## config.mk

```make
export PLATFORM = asap7
export DESIGN_NAME = dmux_word_collector
export DESIGN_NICKNAME = d
export VERILOG_FILES = /design/src/rtl/dmux_word_collector.sv
export SDC_FILE = /design/constraint.sdc
export NUM_CORES = 1
export LEC_CHECK = 0
export BUFFER_PORTS_ARGS = -buffer_cell BUFx2_ASAP7_75t_R
export CORE_MARGIN = 1.5
export CORE_UTILIZATION = 30
export CORNER = TC
export DETAILED_ROUTE_END_ITERATION = 7
export PLACE_DENSITY = 0.51
export SYNTH_ARGS = -nofsm -noshare
export SYNTH_HDL_FRONTEND = slang
export SYNTH_SLANG_ARGS = --single-unit
```

## constraint.sdc

```tcl
# times in ps, capacitances in fF
create_clock -name clk -period 320 [get_ports clk]
set_input_delay 32 -clock clk [delete_from_list [all_inputs] [get_ports clk]]
set_output_delay 32 -clock clk [all_outputs]
set_load 0.5 [all_outputs]
```

## src/rtl/dmux_word_collector.sv

```systemverilog
// Collects the serial bits leaving a 1:2 bit demux into per-channel words,
// buffers one completed word per channel and presents them on a valid/ready port.
module dmux_word_collector #(
    parameter int WORD_W = 8
) (
    input  logic              clk,
    input  logic              rst_n,
    input  logic              bit_vld,
    input  logic              s,
    input  logic              y0,
    input  logic              y1,
    output logic              out_valid,
    input  logic              out_ready,
    output logic              out_chan,
    output logic [WORD_W-1:0] out_data,
    output logic              overrun,
    output logic              ovr_chan
);

    localparam int CW = $clog2(WORD_W);
    localparam logic [CW-1:0] CNT_LAST = CW'(WORD_W - 1);

    function automatic logic [WORD_W-1:0] insert_bit(
        input logic [WORD_W-1:0] word,
        input logic [CW-1:0]     pos,
        input logic              b
    );
        logic [WORD_W-1:0] r;
        r      = word;
        r[pos] = b;
        return r;
    endfunction

    logic [WORD_W-1:0] shreg_r [2];
    logic [CW-1:0]     cnt_r   [2];
    logic [WORD_W-1:0] hold_r  [2];
    logic [1:0]        hold_vld_r;
    logic              rr_r;
    logic              out_valid_r;
    logic              out_chan_r;
    logic [WORD_W-1:0] out_data_r;
    logic              overrun_r;
    logic              ovr_chan_r;

    logic              bit_in_s;
    logic [WORD_W-1:0] cur_shreg_s;
    logic [CW-1:0]     cur_cnt_s;
    logic [CW-1:0]     next_cnt_s;
    logic [WORD_W-1:0] word_s;
    logic              complete_s;
    logic              can_load_s;
    logic              move_s;
    logic              move_ch_s;
    logic              hold_free_s;
    logic              store_s;
    logic              drop_s;
    logic [1:0]        move_vec_s;
    logic [1:0]        store_vec_s;

    // Capture path: select the active channel and build the word including this bit
    always_comb begin
        bit_in_s    = 1'b0;
        cur_shreg_s = '0;
        cur_cnt_s   = '0;
        if (s) begin
            bit_in_s    = y1;
            cur_shreg_s = shreg_r[1];
            cur_cnt_s   = cnt_r[1];
        end else begin
            bit_in_s    = y0;
            cur_shreg_s = shreg_r[0];
            cur_cnt_s   = cnt_r[0];
        end
        word_s     = insert_bit(cur_shreg_s, cur_cnt_s, bit_in_s);
        complete_s = bit_vld && (cur_cnt_s == CNT_LAST);
        if (complete_s) begin
            next_cnt_s = '0;
        end else begin
            next_cnt_s = cur_cnt_s + CW'(1);
        end
    end

    // Output-stage arbitration; rr points away from the most recently granted channel
    always_comb begin
        move_s     = 1'b0;
        move_ch_s  = 1'b0;
        can_load_s = !out_valid_r || out_ready;
        if (can_load_s && (hold_vld_r == 2'b11)) begin
            move_s    = 1'b1;
            move_ch_s = rr_r;
        end else if (can_load_s && hold_vld_r[0]) begin
            move_s    = 1'b1;
            move_ch_s = 1'b0;
        end else if (can_load_s && hold_vld_r[1]) begin
            move_s    = 1'b1;
            move_ch_s = 1'b1;
        end else begin
            move_s    = 1'b0;
            move_ch_s = 1'b0;
        end
    end

    // A completion may land in a hold that is being emptied on the same edge
    always_comb begin
        hold_free_s = !hold_vld_r[s] || (move_s && (move_ch_s == s));
        store_s     = complete_s && hold_free_s;
        drop_s      = complete_s && !hold_free_s;
        if (move_s) begin
            move_vec_s = move_ch_s ? 2'b10 : 2'b01;
        end else begin
            move_vec_s = 2'b00;
        end
        if (store_s) begin
            store_vec_s = s ? 2'b10 : 2'b01;
        end else begin
            store_vec_s = 2'b00;
        end
    end

    // Per-channel shift registers and bit counters
    always_ff @(posedge clk or negedge rst_n) begin
        if (!rst_n) begin
            for (int i = 0; i < 2; i++) begin
                shreg_r[i] <= '0;
                cnt_r[i]   <= '0;
            end
        end else if (bit_vld) begin
            shreg_r[s] <= word_s;
            cnt_r[s]   <= next_cnt_s;
        end
    end

    // Hold buffers: a store wins over a move of the same channel on one edge
    always_ff @(posedge clk or negedge rst_n) begin
        if (!rst_n) begin
            for (int i = 0; i < 2; i++) begin
                hold_r[i] <= '0;
            end
            hold_vld_r <= 2'b00;
        end else begin
            if (store_s) begin
                hold_r[s] <= word_s;
            end
            hold_vld_r <= (hold_vld_r & ~move_vec_s) | store_vec_s;
        end
    end

    // Output register, round-robin pointer and overrun reporting
    always_ff @(posedge clk or negedge rst_n) begin
        if (!rst_n) begin
            out_valid_r <= 1'b0;
            out_chan_r  <= 1'b0;
            out_data_r  <= '0;
            rr_r        <= 1'b0;
            overrun_r   <= 1'b0;
            ovr_chan_r  <= 1'b0;
        end else begin
            if (move_s) begin
                out_valid_r <= 1'b1;
                out_chan_r  <= move_ch_s;
                out_data_r  <= move_ch_s ? hold_r[1] : hold_r[0];
                rr_r        <= ~move_ch_s;
            end else if (out_ready) begin
                out_valid_r <= 1'b0;
            end
            overrun_r <= drop_s;
            if (drop_s) begin
                ovr_chan_r <= s;
            end
        end
    end

    assign out_valid = out_valid_r;
    assign out_chan  = out_chan_r;
    assign out_data  = out_data_r;
    assign overrun   = overrun_r;
    assign ovr_chan  = ovr_chan_r;

endmodule

```

==> reports/summary.md, run 1 <==
The flow ran to the end, and the final reports show no timing, DRC or antenna violations. For the detailed-route via count, the log shows 2,500. In this run the post-CTS setup repair buffer count came out at 0. The mean routed wirelength per cell was 1.73 um. Setup repair after global routing left no endpoint under its margin.

Global routing used 4.32% of the available tracks across all layers. The count of nets left with antenna violations once routing finished came out at 0. The switching part of the total power is 34.4%. The post-synthesis to final-layout area growth came out at 17.3%. After synthesis, the netlist uses 26 different library cells. The count of endpoints failing hold in the final timing report came out at 0. In this run the worst hold path is classified as in2async. The worst path uses 87.7% of the clock period.

On the worst path, the slowest cell contributes a delay of 81 ps. For this design the top-level I/O count stands at 19. In this run, placement finished with an instance count of 405. The tools report the element type at the critical path start as a register. For the number of diodes, the log shows 0. The worst-case vdd ir drop was 6.81 mV. For this run, the leading register cell type out of synthesis is DFFASRHQNx1_ASAP7_75t_R.

The end of the worst register-to-register path is hold_r[9]. After technology mapping, the gate count stands at 258. The tools report the clock root buffer as BUFx4_ASAP7_75t_R. Cell internal power was estimated by the tool at 0.568 mW.

Clock-pin slew was measured on the worst setup and hold paths at 29 ps. STA puts the critical path data required time at 364 ps. The run gives 0.298 mW as the total net switching power. The transition time at the pin with the least slew margin is 229 ps, and the total of max-cap violations is 0.

The floorplan has 41 rows. The logs give 125 um2 for the placeable core region and 3.56 GHz for the peak clock frequency supported by timing. The die span in x is 14.3 um, and the sequential power share is 41.8%. Measured against its own limit, the worst slew margin works out to 28.6%. The post-route netlist has 31.9% of its cells at a drive strength greater than 1. The critical path goes through OR4x1 -> OR3x1 -> OR2x2 -> NAND2x1 -> OA21x2. The tools report the starting DRC count in detailed routing as 41.

The logs give 338 for the layout net count and 30.7% for the initial cell density of the core. For the worst setup path, the data arrival time is 324 ps. No sink is reached through more buffers than the 2 on the longest clock path.

The tree built by TritonCTS fans out to 51 sinks. Setup total negative slack on the finished layout was measured at 0 ps. Number of max-slew violations in the final report: 0. The top cell types in the final layout, fill and taps aside, are DFFASRHQNx1_ASAP7_75t_R, TIEHIx1_ASAP7_75t_R, NAND2x1_ASAP7_75t_R, OA21x2_ASAP7_75t_R, INVx1_ASAP7_75t_R. The critical path in this run is classified as reg2reg. Routability-driven placement finished with a final weighted congestion of 0.504.

The first global-routing pass estimated 1160 um of wire. In this run, synthesis produced a sequential element count of 51. The HPWL after detailed placement is 502 um. From bottom edge to top edge, the die measures 14.3 um. The tools report the via count of the first global-routing pass as 2,238.

The floorplan step defined a die boundary enclosing 205 um2. Number of synthesis warnings: 1. The count of buffers added on input and output ports is 18. The clock latency on the worst-skew pair is 59 ps, and the sequential cell area fraction in the yosys report is 50.4%. The tools report the capturing element type of the critical path as a register. The worst path needs 281 ps of the cycle, external delays included. The tools report the clock share of power as 13.7%. Each instance of the synthesized netlist takes up on average 0.149 um2.

The first-pass iteration count of the detailed router was 4; the power density relative to cell area was 19,200 nW/um2. Setup slack on the worst reg-to-reg path comes out at 39 ps. The via density per instance was 6.04; the CTS H-tree depth was 2. Of all nets on the critical path, the largest fanout is 16. The logs give 414 for the post-route non-filler standard cell count and 30.3 nW for the static leakage. The worst flop-to-flop path startpoint was cnt_r[3].

The number of clock buffers added by TritonCTS is 5. The share of total power dissipated in combinational logic is 44.5%. The global-route congestion overflow total is 0.

The multi-input combinational cells in the finished layout cover a total of 15.8 um2. The layout has 625 filler cells. Registers take 19.3 um2.

The cell with the largest stage delay on the worst path is DFFASRHQNx1_ASAP7_75t_R. The logs give 0 for the total of endpoints with negative setup slack in the final report and 716 um for the total length of routed wires. The number of cells on the worst reg-to-reg path is 5. The share of flip-flops with an asynchronous set or reset after synthesis came out at 100%. The remaining design rule violation count is 0, and the largest net degree at the start of global routing is 52. On the final layout, the worst clock skew is 3.47 ps. The synthesized area was 38.4 um2.

TritonCTS built the clock tree.
metrics by stage:
stage	power, mW	utilization (%)	area, um2	setup WS (ps)	hold slack (ps)
global placement	0.755	35.0	43.7	44.9	57.2
detailed placement	0.757	35.0	43.7	45.1	57.2
floorplan	0.684	-	40.6	47.2	10.8
CTS	0.873	36.0	45.0	38.9	1.61
global route	0.903	36.0	45.0	29.9	16.2
finish	0.866	36.0	45.0	39.5	12.0
cell type report:
type	count	share of cell area [%]
clock buffers	7	1.98
clock inverters	1	0.712
inverters	36	3.50
multi-input cells	155	35.2
flip-flops and latches	51	42.9
well taps	82	5.31
tie cells	51	4.95
repair buffers	31	5.41
kinds of logic after synthesis:
family          count (synthesis)  share of synthesized area [%]
compound gates                 76                           22.1
simple gates                   75                           17.6
flops                          51                           50.4
buf+inv                        51                           8.21
xor+xnor                        4                           1.67
other cells                     1                          0.114
Yosys cell counts, types with 5 or more instances:
library cell | number | area share (%)
OR4x1_ASAP7_75t_R | 6 | 1.6
DFFASRHQNx1_ASAP7_75t_R | 51 | 50
OA222x2_ASAP7_75t_R | 8 | 3.6
BUFx2_ASAP7_75t_R | 10 | 1.9
INVx1_ASAP7_75t_R | 36 | 4.1
AO21x1_ASAP7_75t_R | 16 | 3.6
AND2x2_ASAP7_75t_R | 7 | 1.6
OA21x2_ASAP7_75t_R | 39 | 10
NAND2x1_ASAP7_75t_R | 42 | 9.6
OR3x1_ASAP7_75t_R | 5 | 1.1
repair_timing:
action	4_1_cts	5_1_grt
hold buffers	0	1
endpoints found under the hold margin	0	1
gates resized for setup	0	0
critical path: cells and delay by family (launching register included):
kind / cells / cell delay, ps
DFF: 1 / 81
AOI/OAI and AO/OA: 1 / 24
and+or+nand+nor: 4 / 157
registers in the layout (all words and copies together), names as in the netlist:
register	count
out_data	8
rr_r	1
overrun	1
cnt_r	6
hold_vld_r	2
ovr_chan	1
out_chan	1
shreg_r	14
hold_r	16
out_valid	1
worst max-delay path by stage:
stage / start / endpoint / slack [ps] / cells past startpoint
floorplan: cnt_r[5] / hold_r[14] / 47 / 7
global placement: cnt_r[3] / hold_r[9] / 45 / 5
detailed placement: cnt_r[3] / hold_r[9] / 45 / 5
CTS: cnt_r[3] / hold_r[9] / 39 / 5
global route: cnt_r[3] / hold_r[12] / 30 / 5
finish: cnt_r[3] / hold_r[9] / 39 / 5
power groups by stage:
stage / logic (mW) / registers [mW] / clock network (mW)
floorplan: 0.319 / 0.366 / 0
global placement: 0.386 / 0.369 / 0
detailed placement: 0.388 / 0.369 / 0
CTS: 0.389 / 0.363 / 0.121
global route: 0.409 / 0.368 / 0.127
finish: 0.385 / 0.362 / 0.119
routing by layer:
metal	vias up	part of all wire, %	routed length (um)	global-route usage (%)
M5	0	1.5	11	0.846
M1	957	-	-	-
M6	0	0	0	0
M7	-	0	0	0
M2	1428	45	323	10.4
M3	100	48	345	8.52
M4	15	4.9	35	1.27
Note: power is estimated with default switching activity, not from simulation.
==> run 2: changes to the inputs <==
--- a/config.mk
+++ b/config.mk
@@ -6,9 +6,11 @@
 export NUM_CORES = 1
 export LEC_CHECK = 0
 export BUFFER_PORTS_ARGS = -buffer_cell BUFx2_ASAP7_75t_R
+export CORE_ASPECT_RATIO = 1.5
 export CORE_MARGIN = 1.5
 export CORE_UTILIZATION = 30
 export CORNER = TC
+export CTS_CLUSTER_SIZE = 30
 export DETAILED_ROUTE_END_ITERATION = 7
 export PLACE_DENSITY = 0.51
 export SYNTH_ARGS = -nofsm -noshare
==> reports/summary.md, run 2 (synthesis gave the netlist of run 1 again) <==
The signal on the critical path passes through OR4x1 -> OR3x1 -> OR2x2 -> NAND2x1 -> OA21x2. The switching part of the total power works out to 35.4% (+1.0 points). The tools report the number of buffers on the longest clock path as 2 (unchanged). The count of fill cells added during filler insertion is 650 (+4.0%), and the top fanout value on the critical path is 16 (unchanged). The tools report the number of max-slew violations in the final report as 0 (unchanged). The global-route congestion overflow total is 0 (unchanged), and the total net switching power is 0.300 mW (+0.74%).

The routed length on M3 came out at 389 um (+13%). The final estimated routing congestion in global placement was 0.499 (-0.99%). The run gives 2 (unchanged) as the CTS H-tree depth. The startpoint identified for the worst register-to-register timing path is cnt_r[3].

The total power is 0.847 mW (-2.1%), and the utilization of the core after routing is 36.4% (+0.39 points). Setup repair after global routing left no endpoint under its margin. Worst-case headroom to the max-slew limit: 26.2% (-2.4 points). The tools report the area of the die as 206 um2 (+0.69%).

The tools report the total I/O pin count as 19 (unchanged). The run gives 33 um (-5.7%) as the wire length on M4. The logs give 4.43% (+0.11 points) for the overall fraction of global-route tracks in use and 4 (unchanged) for the first-pass iteration count of the detailed router. The layout net count came out at 338 (unchanged). The flow ran to the end, and the final reports show no timing, DRC or antenna violations. Via density per instance: 5.72 (-5.2%). The placeable core region was 124 um2 (-0.81%); the clock share of power was 12.1% (-1.6 points). The worst-case vdd ir drop was 3.94 mV (-42%). The transition time at the pin with the least slew margin is 236 ps (+7.66 ps), and the global-route wire length before repair is 1170 um (+0.60%). The run gives 2,299 (+2.7%) as the via count of the first global-routing pass. Y dimension of the die: 16.9 um (+18%). The tools report the end of the worst register-to-register path as hold_r[9]. Half-perimeter wire length after placement: 515 um (+2.7%). The setup slack of the worst register-to-register path was 40 ps (about the same).

The worst setup path is of the reg2reg kind. The setup clock skew after layout was 4.69 ps (+1.22 ps); the post-placement cell count was 423 (+4.4%). The tools report the sequential power share as 42.6% (+0.8 points).

The cell with the largest stage delay on the worst path was DFFASRHQNx1_ASAP7_75t_R. The total length of routed wires is 713 um (-0.42%). The tools report the capturing element type of the critical path as a register. Cell count of the worst reg-to-reg path: 5 (unchanged).

The run gives 60 (+46%) as the starting DRC count in detailed routing. The run gives 2,472 (-1.1%) as the detailed-route via count. The top cell types in the final layout, fill and taps aside, are DFFASRHQNx1_ASAP7_75t_R, TIEHIx1_ASAP7_75t_R, NAND2x1_ASAP7_75t_R, OA21x2_ASAP7_75t_R, INVx1_ASAP7_75t_R.

Clock tree synthesis selected as its root buffer the cell BUFx4_ASAP7_75t_R. The flip-flop count of the largest register after layout is 16 (unchanged), and the post-route clock period utilization is 87.4% (-0.25 points). The count of input and output buffers works out to 18 (unchanged). TritonCTS built the clock tree. The number of diodes is 0 (unchanged).

The path class of the tightest hold or removal check is in2async. The final setup TNS is 0 ps (unchanged). Ranked by flip-flop count, first place goes to hold_r. The largest net degree at the start of global routing was 52 (unchanged); the final hold slack was 8.55 ps (-3.48 ps). The fraction of final layout cells with drive strength greater than 1 came out at 31.9% (unchanged). From synthesis to final layout, the design area changed by 17.6%. The tools report the total of endpoints with negative setup slack in the final report as 0 (unchanged).

The post-layout minimum cycle time is 280 ps (-0.808 ps). Broken down by cell family, the worst path's largest delay share belongs to simple AND/OR/NAND/NOR gates. The TritonCTS buffer count is 5 (unchanged), and the clock latency on the worst-skew pair is 60 ps (about the same). The remaining design rule violation count was 0 (unchanged). For the arrival time at the worst endpoint, the log shows 325 ps (about the same). The element type at the critical path start is a register.

The run gives 0 (unchanged) as the total of max-cap violations. The mean routed wirelength per cell is 1.65 um (-4.6%), and the post-route non-filler standard cell count is 432 (+4.3%). The clock-pin slew on the worst setup and hold paths is 31 ps (+2 ps), and the initial cell density of the core is 31.0% (+0.25 points). The power density relative to cell area was 18,800 nW/um2 (-2.4%); the peak clock frequency supported by timing was 3.58 GHz (+0.29%).

Number of nets with antenna violations after routing: 0 (unchanged). The tools report the sum of routed wire segments on M2 as 267 um (-17%). Internal power component: 0.547 mW (-3.6%). For the number of buffers inserted to repair setup after CTS, the log shows 0 (unchanged). The data required time at the worst endpoint came out at 365 ps (about the same). The buffer and inverter count on the worst path was 0 (unchanged); the site row count was 50 (+22%). The sink count of the clock tree is 51 (unchanged), and the count of endpoints failing hold in the final timing report is 0 (unchanged). Static leakage: 29.9 nW (-1.1%).

The die span in x is 12.2 um (-15%). Fraction of power consumed by combinational cells: 45.4% (+0.9 points). The biggest cell delay along the critical path works out to 80 ps (about the same).
## run 2: layout make-up
| class | count | area (um2) | share of cell area [%] |
|---|---|---|---|
| Inverter | 36 | 1.57 | 3.49 |
| Clock buffer | 5 | 0.510 | 1.13 |
| Tie cell | 51 | 2.23 | 4.94 |
| Clock inverter | 3 | 0.292 | 0.646 |
| Tap cell | 100 | 2.92 | 6.46 |
| Timing Repair Buffer | 31 | 2.43 | 5.39 |
| Sequential cell | 51 | 19.3 | 42.8 |
| Multi-Input combinational cell | 155 | 15.8 | 35.1 |
## run 2: through the flow
step	setup WS, ps	instance area [um2]
after floorplan	47.2	40.6
after global placement	44.2	44.3
after detailed placement	47.3	44.3
after CTS	40.9	45.1
after global routing	31.2	45.1
final	40.3	45.1
## run 2: worst reg2reg max path: stages (launching register included)
cell and delay, ps:
DFFASRHQNx1_ASAP7_75t_R 80, OR4x1_ASAP7_75t_R 48, OR3x1_ASAP7_75t_R 36, OR2x2_ASAP7_75t_R 50, NAND2x1_ASAP7_75t_R 27, OA21x2_ASAP7_75t_R 24
## run 2: what timing repair did
item / 4_1_cts / 5_1_grt
setup endpoints to repair: 0 / 0
hold endpoints to repair: 1 / 0
resized for setup: 0 / 0
hold buffers: 1 / 0
## run 2: worst max-delay path by stage
stage,startpoint,end,slack [ps],depth (start not counted)
detailed placement,cnt_r[3],hold_r[11],47,5
floorplan,cnt_r[5],hold_r[14],47,7
finish,cnt_r[3],hold_r[9],40,5
CTS,cnt_r[3],hold_r[11],41,5
global route,cnt_r[3],hold_r[11],31,5
global placement,cnt_r[3],hold_r[13],44,5
## run 2: power by group through the flow
stage	Combinational [mW]	Sequential, mW	Clock, mW
floorplan	0.319	0.366	0
global placement	0.385	0.368	0
detailed placement	0.388	0.368	0
CTS	0.389	0.362	0.106
global route	0.409	0.367	0.111
finish	0.384	0.361	0.102
## run 2: per-layer routing
| layer | track usage [%] | part of all wire [%] | up-vias |
|---|---|---|---|
| M4 | 0.984 | 4.6 | 17 |
| M2 | 8.99 | 37 | 1414 |
| M3 | 9.77 | 55 | 85 |
| M1 | - | - | 956 |
| M6 | 0 | 0 | 0 |
| M7 | 0 | 0 | - |
| M5 | 1.57 | 3.1 | 0 |
==> run 3: changes to the inputs <==
--- a/config.mk
+++ b/config.mk
@@ -6,13 +6,15 @@
 export NUM_CORES = 1
 export LEC_CHECK = 0
 export BUFFER_PORTS_ARGS = -buffer_cell BUFx2_ASAP7_75t_R
+export CELL_PAD_IN_SITES_DETAIL_PLACEMENT = 1
+export CELL_PAD_IN_SITES_GLOBAL_PLACEMENT = 1
 export CORE_ASPECT_RATIO = 1.5
 export CORE_MARGIN = 1.5
 export CORE_UTILIZATION = 30
 export CORNER = TC
 export CTS_CLUSTER_SIZE = 30
 export DETAILED_ROUTE_END_ITERATION = 7
-export PLACE_DENSITY = 0.51
+export PLACE_DENSITY = 0.59
 export SYNTH_ARGS = -nofsm -noshare
 export SYNTH_HDL_FRONTEND = slang
 export SYNTH_SLANG_ARGS = --single-unit
==> constraint.sdc (replaced) <==
# times in ps, capacitances in fF
create_clock -name clk -period 270 [get_ports clk]
set_input_delay 27 -clock clk [delete_from_list [all_inputs] [get_ports clk]]
set_output_delay 27 -clock clk [all_outputs]
set_load 0.5 [all_outputs]
==> reports/summary.md, run 3 (synthesis gave the netlist of run 1 again) <==
The run gives 2 (unchanged) as the CTS H-tree depth. The run gives 0 (unchanged) as the total of max-cap violations. Y dimension of the die: 16.9 um (unchanged). The area of the die is 206 um2 (unchanged). The end of the worst register-to-register path was hold_r[14]. The buffer and inverter count on the worst path works out to 0 (unchanged). The clock root buffer was BUFx4_ASAP7_75t_R. The final setup TNS is 0 ps (unchanged). The biggest cell delay along the critical path is 66 ps (-14 ps). The utilization of the core after routing was 36.9% (+0.44 points); the total of cells resized after clock tree synthesis was 0 (unchanged).

The category of cells accounting for the largest share of critical-path delay is simple AND/OR/NAND/NOR gates. Total of endpoints with negative setup slack in the final report: 0 (unchanged). The fraction of final layout cells with drive strength greater than 1 was 32.9% (+1.0 points); the first-pass iteration count of the detailed router was 3 (-1).

For the count of fill cells added during filler insertion, the log shows 745 (+15%). The tools report the worst-case vdd ir drop as 4.61 mV (+17%). The register with the most flip-flops is hold_r. The post-route clock period utilization came out at 95.6% (+8.1 points). The kind of path behind the tightest hold check was in2async. The run gives 28 (-46%) as the largest net degree at the start of global routing.

The starting DRC count in detailed routing was 76 (+27%); the arrival time at the worst endpoint was 301 ps (-23 ps). The transition time at the pin with the least slew margin works out to 112 ps (-124 ps). For the remaining design rule violation count, the log shows 0 (unchanged). The post-layout minimum cycle time is 258 ps (-21.7 ps). The tools report the total I/O pin count as 19 (unchanged).

The count of input and output buffers came out at 18 (unchanged). The tools report the worst-case headroom to the max-slew limit as 64.9% (+39 points). The logs give 60 ps (about the same) for the clock latency on the worst-skew pair and 0 (unchanged) for the number of nets with antenna violations after routing. The detailed-route via count came out at 2,536 (+2.6%). The initial cell density of the core is 31.0% (unchanged).

The power density relative to cell area is 22,200 nW/um2 (+18%). The checks that failed: hold timing. Capturing element type of the critical path: a register. The logs give 570 um (+11%) for the half-perimeter wire length after placement and 778 um (+9.1%) for the total length of routed wires. Number of buffers on the longest clock path: 2 (unchanged). The total power is 1.01 mW (+20%). The via density per instance works out to 5.80 (+1.4%). The global-route congestion overflow total came out at 0 (unchanged). Setup repair after global routing left no endpoint under its margin.

The worst register-to-register path begins at cnt_r[3]. The tools report the site row count as 50 (unchanged). The placeable core region is 124 um2 (unchanged), and the sink count of the clock tree is 51 (unchanged). For the overall fraction of global-route tracks in use, the log shows 4.73% (+0.30 points). The setup slack of the worst register-to-register path is 12 ps (-28 ps), and the layout net count is 343 (+1.5%). The count of endpoints failing hold in the final timing report is 7 (+7), and the setup clock skew after layout is 4.07 ps (-0.620 ps). The mean routed wirelength per cell is 1.78 um (+7.9%), and the area of the multi-input gates is 15.8 um2 (unchanged). The static leakage is 30.7 nW (+2.4%), and the number of diodes is 0 (unchanged). The flow ran to the end, but the final reports show violations. The library cells used most frequently in the layout, excluding fill and tap cells, are DFFASRHQNx1_ASAP7_75t_R, TIEHIx1_ASAP7_75t_R, NAND2x1_ASAP7_75t_R, OA21x2_ASAP7_75t_R, INVx1_ASAP7_75t_R.

The area growth from synthesis to layout is 19.0%. Walking the worst path, the cells encountered are OR4x1 -> OR3x1 -> OR2x2 -> NAND2x1 -> OA21x2. Cell with the largest stage delay on the worst path: DFFASRHQNx1_ASAP7_75t_R.

The logs give 313 ps (-52 ps) for the data required time at the worst endpoint and 5 (unchanged) for the TritonCTS buffer count. The flip-flop count of the largest register after layout was 16 (unchanged); the area of all sequential standard cells was 19.3 um2 (unchanged). The cell count of the worst reg-to-reg path came out at 5 (unchanged).

The tools report the number of max-slew violations in the final report as 0 (unchanged). TritonCTS built the clock tree. The die span in x is 12.2 um (unchanged). The critical path class is reg2reg.

The run gives 0.501 (+0.36%) as the final estimated routing congestion in global placement. The clock-pin slew on the worst setup and hold paths came out at 31 ps (about the same). The top fanout value on the critical path came out at 16 (unchanged). The final hold slack is -0.843 ps (-9.39 ps), and the via count of the first global-routing pass is 2,441 (+6.2%). Element type at the critical path start: a register. The global-route wire length before repair is 1240 um (+6.2%), and the peak clock frequency supported by timing is 3.88 GHz (+8.4%).
==> run 3: layout make-up <==
cell class | count | share of cell area, %
clock buffer | 5 | 1.12
clock inverter | 3 | 0.638
inverter | 36 | 3.45
multi-input combinational | 155 | 34.7
sequential | 51 | 42.3
tap | 100 | 6.38
tie | 51 | 4.88
timing repair buffer | 36 | 6.51
==> run 3: through the flow <==
step / worst slack (ps) / hold slack (ps) / instance area, um2 / cells
5_1_grt: 5.85 / 0.0679 / 45.7 / 437
4_1_cts: 6.43 / 0.223 / 45.5 / 435
3_3_place_gp: 12.8 / 51.0 / 44.6 / 425
3_5_place_dp: 11.1 / 51.5 / 44.6 / 425
6_report: 12.0 / -0.843 / 45.7 / 437
2_1_floorplan: -1.73 / 5.84 / 40.6 / 308
==> run 3: how the worst max path moves through the flow <==
stage                         from     endpoint  cells past startpoint
after floorplan           cnt_r[5]   hold_r[14]                      7
after global placement    cnt_r[1]  shreg_r[12]                      5
after detailed placement  cnt_r[1]  shreg_r[12]                      5
after CTS                 cnt_r[1]   hold_r[12]                      5
after global routing      cnt_r[3]    hold_r[9]                      5
final                     cnt_r[3]   hold_r[14]                      5
==> run 3: what timing repair did <==
action                     in CTS  in global routing
hold buffers                    2                  0
hold endpoints to repair       24                  0
setup buffers                   0                  2
setup endpoints to repair       0                  4
==> run 3: worst reg2reg max path, stage delays in order (launching register included) <==
cell	delay [ps]
DFFASRHQNx1_ASAP7_75t_R	66
OR4x1_ASAP7_75t_R	44
OR3x1_ASAP7_75t_R	33
OR2x2_ASAP7_75t_R	49
NAND2x1_ASAP7_75t_R	25
OA21x2_ASAP7_75t_R	24
==> run 3: power breakdown <==
group	total [mW]	internal [mW]	switching, mW
clock network	0.120	0.0402	0.0797
logic	0.462	0.252	0.211
registers	0.431	0.363	0.0685
total	1.01	0.655	0.359
==> run 3: metal layers <==
layer | vias up | global-route usage, % | routed length [um]
M5 | 0 | 1.55 | 19
M4 | 13 | 0.888 | 24
M3 | 54 | 10.6 | 435
M7 | - | 0 | 0
M2 | 1503 | 9.61 | 298
M6 | 0 | 0 | 0
M1 | 966 | - | -
